<file path="config.mk">
export PLATFORM = ihp-sg13g2
export DESIGN_NAME = ain_averager
export DESIGN_NICKNAME = d
export VERILOG_FILES = /design/src/rtl/ain_averager.sv
export SDC_FILE = /design/constraint.sdc
export NUM_CORES = 1
export LEC_CHECK = 0
export BUFFER_PORTS_ARGS = -buffer_cell sg13g2_buf_2
export CORE_UTILIZATION = 45
export CTS_CLUSTER_SIZE = 8
export DETAILED_ROUTE_END_ITERATION = 8
export PLACE_DENSITY_LB_ADDON = 0.2
export SLEW_MARGIN = 10
export SYNTH_ARGS = -nofsm -noshare
export SYNTH_HDL_FRONTEND = slang
export SYNTH_SLANG_ARGS = --single-unit
</file>
<file path="constraint.sdc">
create_clock -name clk_150mhz -period 13.32 [get_ports clk_150mhz]
set_input_delay 2.664 -clock clk_150mhz [delete_from_list [all_inputs] [get_ports clk_150mhz]]
set_output_delay 2.664 -clock clk_150mhz [all_outputs]
set_load 0.03 [all_outputs]
</file>
<file path="src/rtl/ain_averager.sv">
// ---------------------------------------------------------------------------
// ain_averager
//
// Per-channel block averager and limit monitor for the eight LTC2320 analog
// inputs, clocked in the 150 MHz domain directly behind the ADC interface.
//
// Each accepted frame is snapshotted, then walked through one channel per
// cycle by a time-multiplexed datapath. The datapath accumulates 2^AVG_LOG2
// frames per channel and publishes the eight truncated averages together
// with a one-cycle strobe. Every sample is also compared against a common
// threshold to set sticky per-channel fault flags. A frame that arrives
// while a previous one is still being processed is dropped and flagged as
// an overrun.
//
// Parameters
//   AVG_LOG2      log2 of frames per average (0..8)
//
// Ports
//   clk_150mhz    sole clock, rising edge
//   reset_150mhz  asynchronous active-high reset
//   ain_valid     one-cycle strobe; ain1..8_data stable while high
//   ain1..8_data  13-bit unsigned samples, channels 1..8
//   limit_value   13-bit unsigned over-limit threshold (strictly greater)
//   fault_clear   one-cycle pulse clearing fault_flags and overrun
//   avg_valid     one-cycle strobe marking a new set of averages
//   avg1..8_data  13-bit truncated averages, channels 1..8
//   fault_flags   sticky over-limit flags, bit k-1 = channel k
//   overrun       sticky; a frame arrived while busy and was dropped
//   busy          high while a frame is being processed
// ---------------------------------------------------------------------------
module ain_averager #(
   parameter int AVG_LOG2 = 4
) (
   input  logic        clk_150mhz,
   input  logic        reset_150mhz,
   input  logic        ain_valid,
   input  logic [12:0] ain1_data,
   input  logic [12:0] ain2_data,
   input  logic [12:0] ain3_data,
   input  logic [12:0] ain4_data,
   input  logic [12:0] ain5_data,
   input  logic [12:0] ain6_data,
   input  logic [12:0] ain7_data,
   input  logic [12:0] ain8_data,
   input  logic [12:0] limit_value,
   input  logic        fault_clear,
   output logic        avg_valid,
   output logic [12:0] avg1_data,
   output logic [12:0] avg2_data,
   output logic [12:0] avg3_data,
   output logic [12:0] avg4_data,
   output logic [12:0] avg5_data,
   output logic [12:0] avg6_data,
   output logic [12:0] avg7_data,
   output logic [12:0] avg8_data,
   output logic [7:0]  fault_flags,
   output logic        overrun,
   output logic        busy
);

   localparam int ACC_W  = 13 + AVG_LOG2;
   // A zero-width counter is not legal, so AVG_LOG2=0 keeps a 1-bit dummy
   // whose terminal value is 0: every frame is then the last frame.
   localparam int FCNT_W = (AVG_LOG2 == 0) ? 1 : AVG_LOG2;
   localparam logic [FCNT_W-1:0] FCNT_LAST = FCNT_W'((1 << AVG_LOG2) - 1);

   typedef enum logic [1:0] {
      IDLE    = 2'd0,
      ACCUM   = 2'd1,
      PUBLISH = 2'd2
   } state_t;

   state_t            state;
   state_t            state_nxt;

   logic [2:0]        idx;
   logic [FCNT_W-1:0] fcnt;
   logic              last_frame;

   logic [12:0]       ain_data [8];
   logic [12:0]       snap     [8];
   logic [ACC_W-1:0]  acc      [8];
   logic [12:0]       res      [8];
   logic [12:0]       avg_q    [8];

   logic [12:0]       snap_cur;
   logic [ACC_W-1:0]  sum_cur;
   logic [7:0]        fault_set;
   logic              overrun_set;

   // Floor division by the frame count. The sum can never exceed
   // (2^13-1)*2^AVG_LOG2, so the shifted value always fits in 13 bits.
   function automatic logic [12:0] avg_trunc(input logic [ACC_W-1:0] sum);
      return 13'(sum >> AVG_LOG2);
   endfunction

   assign ain_data[0] = ain1_data;
   assign ain_data[1] = ain2_data;
   assign ain_data[2] = ain3_data;
   assign ain_data[3] = ain4_data;
   assign ain_data[4] = ain5_data;
   assign ain_data[5] = ain6_data;
   assign ain_data[6] = ain7_data;
   assign ain_data[7] = ain8_data;

   assign avg1_data = avg_q[0];
   assign avg2_data = avg_q[1];
   assign avg3_data = avg_q[2];
   assign avg4_data = avg_q[3];
   assign avg5_data = avg_q[4];
   assign avg6_data = avg_q[5];
   assign avg7_data = avg_q[6];
   assign avg8_data = avg_q[7];

   assign busy       = (state != IDLE);
   assign last_frame = (fcnt == FCNT_LAST);
   assign snap_cur   = snap[idx];
   assign sum_cur    = acc[idx] + ACC_W'(snap_cur);

   // ------------------------------------------------------------------
   // Control FSM
   // ------------------------------------------------------------------
   always_ff @(posedge clk_150mhz or posedge reset_150mhz) begin
      if (reset_150mhz) begin
         state <= IDLE;
      end else begin
         state <= state_nxt;
      end
   end

   always_comb begin
      state_nxt = state;
      case (state)
         IDLE: begin
            if (ain_valid) begin
               state_nxt = ACCUM;
            end
         end
         ACCUM: begin
            if (idx == 3'd7) begin
               state_nxt = last_frame ? PUBLISH : IDLE;
            end
         end
         PUBLISH: begin
            state_nxt = IDLE;
         end
         default: begin
            state_nxt = IDLE;
         end
      endcase
   end

   // ------------------------------------------------------------------
   // Snapshot, accumulate and publish datapath
   // ------------------------------------------------------------------
   always_ff @(posedge clk_150mhz or posedge reset_150mhz) begin
      if (reset_150mhz) begin
         idx       <= 3'd0;
         fcnt      <= '0;
         avg_valid <= 1'b0;
         for (int k = 0; k < 8; k++) begin
            snap[k]  <= '0;
            acc[k]   <= '0;
            res[k]   <= '0;
            avg_q[k] <= '0;
         end
      end else begin
         avg_valid <= 1'b0;
         case (state)
            IDLE: begin
               // The snapshot decouples processing from the upstream data,
               // which is only guaranteed stable during the strobe cycle.
               if (ain_valid) begin
                  for (int k = 0; k < 8; k++) begin
                     snap[k] <= ain_data[k];
                  end
                  idx <= 3'd0;
               end
            end
            ACCUM: begin
               if (last_frame) begin
                  res[idx] <= avg_trunc(sum_cur);
                  acc[idx] <= '0;
               end else begin
                  acc[idx] <= sum_cur;
               end
               idx <= idx + 3'd1;
               if (idx == 3'd7) begin
                  fcnt <= last_frame ? '0 : fcnt + FCNT_W'(1);
               end
            end
            PUBLISH: begin
               // Staging through res keeps all eight outputs coherent: they
               // only ever change together with the avg_valid strobe.
               for (int k = 0; k < 8; k++) begin
                  avg_q[k] <= res[k];
               end
               avg_valid <= 1'b1;
            end
            default: begin
               idx <= 3'd0;
            end
         endcase
      end
   end

   // ------------------------------------------------------------------
   // Sticky fault and overrun flags
   // ------------------------------------------------------------------
   always_comb begin
      fault_set = 8'd0;
      if ((state == ACCUM) && (snap_cur > limit_value)) begin
         fault_set[idx] = 1'b1;
      end
   end

   assign overrun_set = ain_valid && (state != IDLE);

   // A set condition on the same edge as fault_clear wins, so an event is
   // never lost to a host clear racing with it.
   always_ff @(posedge clk_150mhz or posedge reset_150mhz) begin
      if (reset_150mhz) begin
         fault_flags <= 8'd0;
         overrun     <= 1'b0;
      end else begin
         fault_flags <= (fault_clear ? 8'd0 : fault_flags) | fault_set;
         overrun     <= (fault_clear ? 1'b0 : overrun) | overrun_set;
      end
   end

endmodule

</file>
==> metrics, run 1 <==
status=finished, violations left; violated checks=fanout limit; Yosys top cell by area=dfrbpq_1; Synth area leaders=dfrbpq_1, mux2_1, o21ai_1, nand2_1, buf_1; Final nets=2446; Total Power=6.20 mW; Tot GR Track Use=0.0990; WL/cell=37.3 um; max-fanout violation count=1; Well Taps=0; hold path cells=2; Worst VDD drop=0.00399 V; initial antenna violation count=0; diode count=0; Worst slew margin=0.688; drt drc=0; fin crit share=0.349; RSZ-0062 raised after global routing=false; die span in x=335 um; Max-cap violations=0; post-CTS setup buffers=0; Post-CTS Hold Buffers=0; largest net degree at the start of global routing=17; Worst-path clk slew=0.02 ns; area post-placement=41900 um2; setup TNS=0 ns; worst path required time=13.46 ns; Slew @ Worst Pin=0.783 ns; Final Max Slew Viols=0; Worst-Skew Late Latency=0.32 ns; Max Clock Freq=215 MHz; Synth top area share=0.565; crit path launch type=input port; register area share after synthesis=0.565; Num CTS Buffers=76; CP endpoint kind=asynchronous set/reset pin; Placeable Area=89400 um2; R2R cell count=13; Detail Route Antenna Nets=0; Final setup viols=0; count leader, synth=dfrbpq_1; CTS root buf=buf_16; CTS tree=done; Post-synth top cells=dfrbpq_1, mux2_1, nand2_1; CP Class=input port to asynchronous set/reset pin; clock skew=0.0120 ns; HP Class=register to register; fraction of final layout cells sized beyond drive strength 1=0.145; Tmin final=4.65 ns; drt first pass iters=5; via count of the first global-routing pass=16.6k; DRT Wirelength=86800 um; die footprint=112000 um2; syn nets=2103; CTS resizes=0; Clock Tree Buf Depth=3; Pwr Density=136 nW/um2; violation count after the first detailed-routing iteration=783; final hold slack=0.280 ns; Vias=15.8k; cells after synthesis=1982; Yosys warning total=1; PortBufs=235; endpoints failing hold=0; Syn-to-layout area delta=12.5%; GR Overflow Total=0; Static Leak=3060 nW; syn avg cell area=20.4 um2; final core utilization=0.510; vias per cell=6.79; Max H-tree Level=4; synthesized area=40500 um2; Critical Path AT=4.79 ns; row count=79; IO Count=236; #FFs+latches synth=467; Worst Path Max Fanout=8; DP HPWL=66800 um; global-route wire length before repair=127000 um; top_reg_cell synth=dfrbpq_1; Design Area, Final=45600 um2; starting density of the core=0.453; Die Span Y=335 um; GPL Wtd Cong=0.559; clk sink count=467; number of distinct library cells after synthesis=40
## placed cells by master, fill, tap and decap left out, types with 25 or more instances in the layout
master and instances:
nand2_1 267, buf_16 82, dfrbpq_1 467, nand3_1 79, a22oi_1 44, nor2_1 50
a21oi_1 25, buf_1 239, nand3b_1 34, buf_2 235, mux2_1 279, a21o_1 42
o21ai_1 223, a221oi_1 35, inv_1 29, xnor2_1 29
## routing by layer
layer   vias up  track usage  wire length, um  part of all wire
Metal4        6      0.00257             2040             0.024
Metal2     7542        0.228            43400              0.50
Metal3      282        0.171            41300              0.48
Metal5        -            0               37           0.00043
Metal1     7979            -                -                 -
## cell type report
| class | instances | area [um2] |
|---|---|---|
| repair buffers | 474 | 3870 |
| fillers | 4851 | 43800 |
| inverters | 32 | 183 |
| multi-input cells | 1274 | 15000 |
| flip-flops and latches | 467 | 22900 |
| clock buffers | 82 | 3720 |
## critical path, stage by stage
cell   delay [ns]
buf_2        0.06
inv_1        0.13
buf_1        0.22
buf_1        0.25
buf_1        0.25
buf_1        0.25
buf_1        0.26
buf_1        0.26
buf_1        0.21
buf_1        0.23
## kinds of logic after synthesis
| logic type | after synthesis | synth area share |
|---|---|---|
| mux | 297 | 0.142 |
| buf+inv | 241 | 0.0663 |
| compound gates | 374 | 0.0948 |
| flops | 467 | 0.565 |
| xor+xnor | 37 | 0.0133 |
| simple gates | 566 | 0.119 |
## registers in the layout (all words and copies together) (netlist names)
signal       count
acc            136
avg1_data       13
avg2_data       13
avg3_data       13
avg4_data       13
avg5_data       13
avg6_data       13
avg7_data       13
avg8_data       13
avg_valid        1
fault_flags      8
fcnt             4
idx              3
overrun          1
res            104
snap           104
state            2
## path summary, 6_finish.rpt
kind / to / slack, ns / start
setup reg to reg: res[10] / 9.37 / idx[1]
setup / recovery: acc[35] / 8.67 / reset_150mhz
hold reg to reg: res[54] / 0.28 / res[54]
max in group clk_150mhz: fault_flags[5] / 9.26 / limit_value[11]
min in group asynchronous: avg8_data[5] / 2.68 / reset_150mhz
hold / removal: res[54] / 0.28 / res[54]
## power by group
part | switching [mW] | internal (mW)
clock network | 0.430 | 0.893
registers | 0.128 | 2.42
logic | 1.55 | 0.774
total | 2.11 | 4.09
## stage by stage
stage | std cells | worst slack, ns
6_report | 2329 | 8.67
5_1_grt | 2329 | 8.54
4_1_cts | 2329 | 8.69
3_5_place_dp | 2247 | 8.32
3_3_place_gp | 2247 | 8.41
2_1_floorplan | 1982 | 2.60
(Power assumes the default switching activity.)
==> run 2, diff against run 1 <==
ABC_AREA = 1   (was not set)
clock period = 4 ns   (was 13.32 ns; I/O delays follow)
==> run 2 against run 1 <==
  * The run still ends with fanout limit unresolved
  * Die area fell by 8.3%
  * Via count fell by 6.3%
  * Utilization rose by 2.0 points
  * Critical endpoint is now acc[133]
  * Total power rose to 3.1 times the previous value
  * Sequential power rose to 3.5 times the previous value
  * Clock power rose to 3.3 times the previous value
  * Cell count fell by 3.6%
  * Clock-buffer cell count did not move
  * Register-to-register slack got worse by 8.7 ns
  * Design area fell by 6.1%
  * Highest routed layer unchanged
  * Hold slack got worse by 0.0035 ns
  * First-iteration DRC count fell by 1.1%
==> metrics, run 2 <==
status=finished, violations left; violated checks=fanout limit; DP HPWL=59700 um (-11%); Max Clock Freq=299 MHz; hold path start=fcnt[3]; hold path cells=1 (-1); die footprint=103000 um2 (-8.3%); worst path required time=4.17 ns (-9.29 ns); fraction of final layout cells sized beyond drive strength 1=0.161 (+0.0165); Critical Path AT=3.52 ns (-1.27 ns); Final setup viols=0 (unchanged); Max H-tree Level=4 (unchanged); Design Area, Final=42800 um2 (-6.1%); violation count after the first detailed-routing iteration=774 (-1.1%); Well Taps=0 (unchanged); Reg-to-Reg Start=idx[2]; crit path from=idx[2]; endpoints failing hold=0 (unchanged); Top reg by flops=acc; Worst Path Max Fanout=8 (unchanged); Max-cap violations=0 (unchanged); initial antenna violation count=0 (unchanged); syn avg cell area=19.8 um2 (-3.4%); max-fanout violation count=1 (unchanged); Pwr Density=443 nW/um2 (+230%); top_reg_cell synth=dfrbpq_1; CTS resizes=0 (unchanged); Vias=14.8k (-6.3%); simple-gate portion of the synthesized area=0.130 (+0.0108); clock skew=0.0180 ns (+0.00605 ns); vias per cell=6.60 (-2.8%); GR Overflow Total=0 (unchanged); fin crit share=0.837; area post-placement=39100 um2 (-6.7%); GPL Wtd Cong=0.524 (-6.3%); count leader, synth=dfrbpq_1; Synth area leaders=dfrbpq_1, mux2_1, nor2_1, a21oi_1, nand2_1; row count=75 (-5.1%); FF+latch area=22900 um2 (unchanged); r2r endpoint=acc[133]; Num CTS Buffers=76 (unchanged); Tmin final=3.35 ns; DRT Wirelength=77700 um (-11%); #FFs+latches synth=467 (unchanged); Worst VDD drop=0.0124 V (+210%); diode count=0 (unchanged); Total Power=19.0 mW (+210%); syn nets=1982 (-5.8%); Worst slew margin=0.737 (+0.0498); multi-input combinational cell area=12100 um2 (-19%); Finished Layout Cells=2245 (-3.6%); CP Class=register to register; Synth top area share=0.622 (+0.0578); max FFs per register=136 (unchanged); post-CTS setup buffers=0 (unchanged); worst hold endpoint=fcnt[3]; Die Span Y=321 um (-4.3%); Post-CTS Hold Buffers=0 (unchanged); largest net degree at the start of global routing=17 (unchanged); Tot GR Track Use=0.0984 (-0.000646); R2R cell count=19 (+6); CTS root buf=buf_16; final worst slack=0.652 ns (-8.02 ns); synthesized area=36800 um2 (-9.3%); most frequent cells in the layout=dfrbpq_1, nor2_1, buf_2, nand2_1, buf_1; register area share after synthesis=0.622 (+0.0578); Worst-Skew Late Latency=0.32 ns (about the same); mux contribution to synthesized area=0.0967 (-0.0451); Post-synth top cells=dfrbpq_1, nor2_1, nand2_1; HP Class=register to register; Static Leak=2670 nW (-13%); CP endpoint kind=register; XOR/XNOR Fraction of Synth Area=0.00276 (-0.0105); number of distinct library cells after synthesis=35 (-13%); Inst Count DP=2163 (-3.7%); Yosys warning total=1 (unchanged); largest family of logic cells by synthesized area=simple AND/OR/NAND/NOR gates; global-route wire length before repair=117000 um (-8.1%); worst setup slack after placement=0.620 ns (-7.70 ns); PortBufs=235 (unchanged); fillers=4354 (-10%); Final Max Slew Viols=0 (unchanged); clk sink count=467 (unchanged); CTS tree=done; Clock Tree Buf Depth=3 (unchanged); via count of the first global-routing pass=15.6k (-6.3%); WL/cell=34.6 um (-7.2%); die span in x=321 um (-4.3%); Yosys top cell by area=dfrbpq_1; Worst-path clk slew=0.03 ns (about the same); setup TNS=0 ns (unchanged); Final nets=2362 (-3.4%); commonest non-fill, non-tap cell in the layout=dfrbpq_1; Syn-to-layout area delta=16.5%; final core utilization=0.530 (+0.0198); Top Registers=acc x136, res x104, snap x104; starting density of the core=0.455 (+0.00171); RSZ-0062 raised after global routing=false; crit path launch type=register; drt first pass iters=4 (-1); cells after synthesis=1861 (-6.1%); final hold slack=0.276 ns (-0.00348 ns); Detail Route Antenna Nets=0 (unchanged); IO Count=236 (unchanged); drt drc=0 (unchanged); setup slack, reg-to-reg=0.65 ns (-8.72 ns); Placeable Area=80800 um2 (-9.6%); post-synthesis compound-gate area fraction=0.100 (+0.00562); Slew @ Worst Pin=0.658 ns (-0.125 ns)
[run 2: worst max path at each step]
stage,to,depth (start not counted)
detailed placement,acc[82],19
global route,acc[116],19
floorplan,acc[0],1
CTS,acc[133],19
finish,acc[133],19
global placement,res[18],17
[run 2: layout make-up]
type | count | share of cell area
repair buffers | 445 | 0.0854
inverters | 73 | 0.0101
multi-input cells | 1178 | 0.283
clock buffers | 82 | 0.0869
flip-flops and latches | 467 | 0.534
[run 2: kinds of logic (layout without fill, tap and decap cells)]
group                  count (synthesis)  count (layout)
AND/OR/NAND/NOR                      597             597
AO/OA/AOI/OAI                        378             378
buffers and inverters                216             600
multiplexers                         196             196
flip-flops                           467             467
XOR/XNOR                               7               7
[run 2: per-layer routing]
metal | GRT usage | up-vias | wire length, um
Metal2 | 0.231 | 7050 | 39000
Metal4 | 0.00108 | 7 | 1900
Metal5 | 0 | - | 21
Metal3 | 0.167 | 274 | 36800
Metal1 | - | 7475 | -
[run 2: power by group]
part	internal [mW]	switching, mW
Clock	2.97	1.43
Sequential	8.21	0.587
Combinational	1.61	4.16
[run 2: critical path, stage by stage (launching register included)]
cell	delay [ns]
dfrbpq_1	0.29
buf_1	0.20
nor2_1	0.14
nand2_1	0.30
nor2b_1	0.09
nor4_1	0.24
nand4_1	0.33
nand2_1	0.11
nand3_1	0.12
nand3_1	0.07
nand2_2	0.05
nand3_1	0.07
nand2_2	0.07
nand3_1	0.07
nand2_2	0.06
nand2_2	0.06
nand3_1	0.19
nand3_1	0.15
nand3_1	0.48
a21oi_2	0.12
==> run 3, diff against run 2 <==
clock period = 3 ns   (was 4 ns; I/O delays follow)
==> run 3 against run 2 <==
  * Die area stayed put
  * Largest power group unchanged
  * The run still ends with fanout limit unresolved
  * Non-clock buffer count rose by 45
  * Critical endpoint is now acc[31]
  * Register-to-register slack got worse by 0.44 ns
  * Clock-buffer cell count is 1 lower
  * Setup slack worse by 0.44 ns
==> metrics, run 3 (same netlist as run 2, synthesis figures left out) <==
violated checks=fanout limit; Net Sw Power=8.35 mW (+35%); drt drc=0 (unchanged); Num CTS Buffers=76 (unchanged); worst path required time=3.19 ns (-0.98 ns); via count of the first global-routing pass=15.7k (+0.77%); max FFs per register=136 (unchanged); crit path from=idx[2]; endpoints failing hold=0 (unchanged); max-fanout violation count=1 (unchanged); Static Leak=2660 nW (-0.41%); Tmin final=2.79 ns (-0.560 ns); row count=75 (unchanged); violation count after the first detailed-routing iteration=854 (+10%); vias per cell=6.55 (-0.66%); CTS tree=done; clk sink count=467 (unchanged); initial antenna violation count=0 (unchanged); Max H-tree Level=4 (unchanged); commonest non-fill, non-tap cell in the layout=dfrbpq_1; Worst-path clk slew=0.03 ns (about the same); Worst Path Max Fanout=8 (unchanged); die footprint=103000 um2 (unchanged); Well Taps=0 (unchanged); Top reg by flops=acc; diode count=0 (unchanged); Final Max Slew Viols=0 (unchanged); CTS root buf=buf_16; Comb power frac=0.320 (+0.016); DRT Wirelength=77600 um (-0.11%); Top Registers=acc x136, res x104, snap x104; starting density of the core=0.455 (unchanged); Slew @ Worst Pin=0.654 ns (-0.00465 ns); Clock Tree Buf Depth=3 (unchanged); Worst slew margin=0.739 (+0.00185); crit path to=acc[31]; fin crit share=0.929 (+0.0922); area post-placement=39500 um2 (+0.94%); fraction of final layout cells sized beyond drive strength 1=0.175 (+0.0142); Tot GR Track Use=0.0978 (-0.000552); Pwr Density=595 nW/um2 (+34%); Vias=15.0k (+1.4%); Total Power=25.7 mW (+36%); Syn-to-layout area delta=17.7%; Switching Fraction=0.324 (-0.00117); clock skew=0.00939 ns (-0.00862 ns); largest net degree at the start of global routing=17 (unchanged); Detail Route Antenna Nets=0 (unchanged); WL/cell=33.9 um (-2.1%); most frequent cells in the layout=dfrbpq_1, buf_2, nor2_1, buf_1, nand2_1; status=finished, violations left; Clock power frac=0.226 (-0.006); Placeable Area=80800 um2 (unchanged); RSZ-0062 raised after global routing=false; R2R cell count=21 (+2); PortBufs=235 (unchanged); Sequential Power Share=0.454 (-0.010); Reg-to-Reg Start=idx[2]; GR Overflow Total=0 (unchanged); Critical Path AT=2.97 ns (-0.55 ns); drt first pass iters=5 (+1); die span in x=321 um (unchanged); Design Area, Final=43300 um2 (+1.1%); GPL Wtd Cong=0.520 (-0.78%); global-route wire length before repair=117000 um (-0.18%); HP Class=register to register; setup slack, reg-to-reg=0.21 ns (-0.44 ns); P_int=17.4 mW (+36%); Final nets=2407 (+1.9%); DP HPWL=59300 um (-0.65%); Final setup viols=0 (unchanged); crit path launch type=register; Die Span Y=321 um (unchanged); Worst VDD drop=0.0158 V (+28%); Max-cap violations=0 (unchanged); r2r endpoint=acc[31]; setup TNS=0 ns (unchanged); CP Class=register to register; Max Clock Freq=359 MHz (+20%); Worst-Skew Late Latency=0.32 ns (about the same); CP endpoint kind=register; IO Count=236 (unchanged)
[run 3: cell types whose count changed in the layout (fill, tap and decap cells not counted), sizes merged]
cell,change
buf,+44
inv,+2
[run 3: routing by layer]
metal   up-vias  track usage  wire length, um
Metal2     7148        0.226            38400
Metal4        5      0.00306             2240
Metal3      276        0.168            36900
Metal5        -            0               65
Metal1     7581            -                -
[run 3: cell type report]
class                      instances  area (um2)
clock inverter                     2        16.3
sequential                       467       22900
timing repair buffer             490        4140
fill                            4292       37500
inverter                          73         437
multi-input combinational       1178       12100
clock buffer                      81        3670
[run 3: how the worst min path moves through the flow]
stage,startpoint,endpoint,slack (ns),cells after the start
after global routing,res[23],avg7_data[10],0.29,2
after floorplan,fcnt[3],fcnt[3],0.26,1
after detailed placement,fcnt[3],fcnt[3],0.28,1
final,fcnt[3],fcnt[3],0.29,1
after CTS,res[23],avg7_data[10],0.28,2
after global placement,fcnt[3],fcnt[3],0.27,1
[run 3: critical path: stages, from the launching register on]
cell	delay, ns
dfrbpq_2	0.24
buf_1	0.14
nor3_2	0.22
buf_1	0.16
buf_1	0.17
buf_1	0.17
a22oi_1	0.10
nand4_1	0.06
buf_4	0.11
nor2b_1	0.14
inv_1	0.05
nand2_1	0.07
nor2_1	0.05
nand3_1	0.07
nand2_2	0.07
nand2_2	0.06
nand3_1	0.20
nand3_1	0.10
buf_1	0.12
nand3_1	0.09
buf_2	0.18
a21oi_2	0.08
[run 3: metrics by stage]
stage,util,hold slack [ns],worst slack (ns),cells
finish,0.535,0.288,0.213,2291
CTS,0.534,0.279,0.0366,2281
detailed placement,0.488,0.283,0.0544,2198
floorplan,-,0.256,0.184,1861
global placement,0.488,0.273,0.159,2198
global route,0.535,0.285,0.0109,2291
[run 3: timing repair]
action,4_1_cts,5_1_grt
gates resized for setup,0,7
endpoints found under the hold margin,0,0
setup endpoints to repair,0,96
hold buffers,0,0
setup buffers,0,10
[run 3: power groups by stage]
stage / clock network (mW) / registers [mW] / logic [mW]
global placement: 0 / 11.8 / 7.88
global route: 6.07 / 11.8 / 9.10
CTS: 5.85 / 11.7 / 8.02
detailed placement: 0 / 11.7 / 7.99
finish: 5.82 / 11.7 / 8.24
floorplan: 0 / 11.5 / 5.41
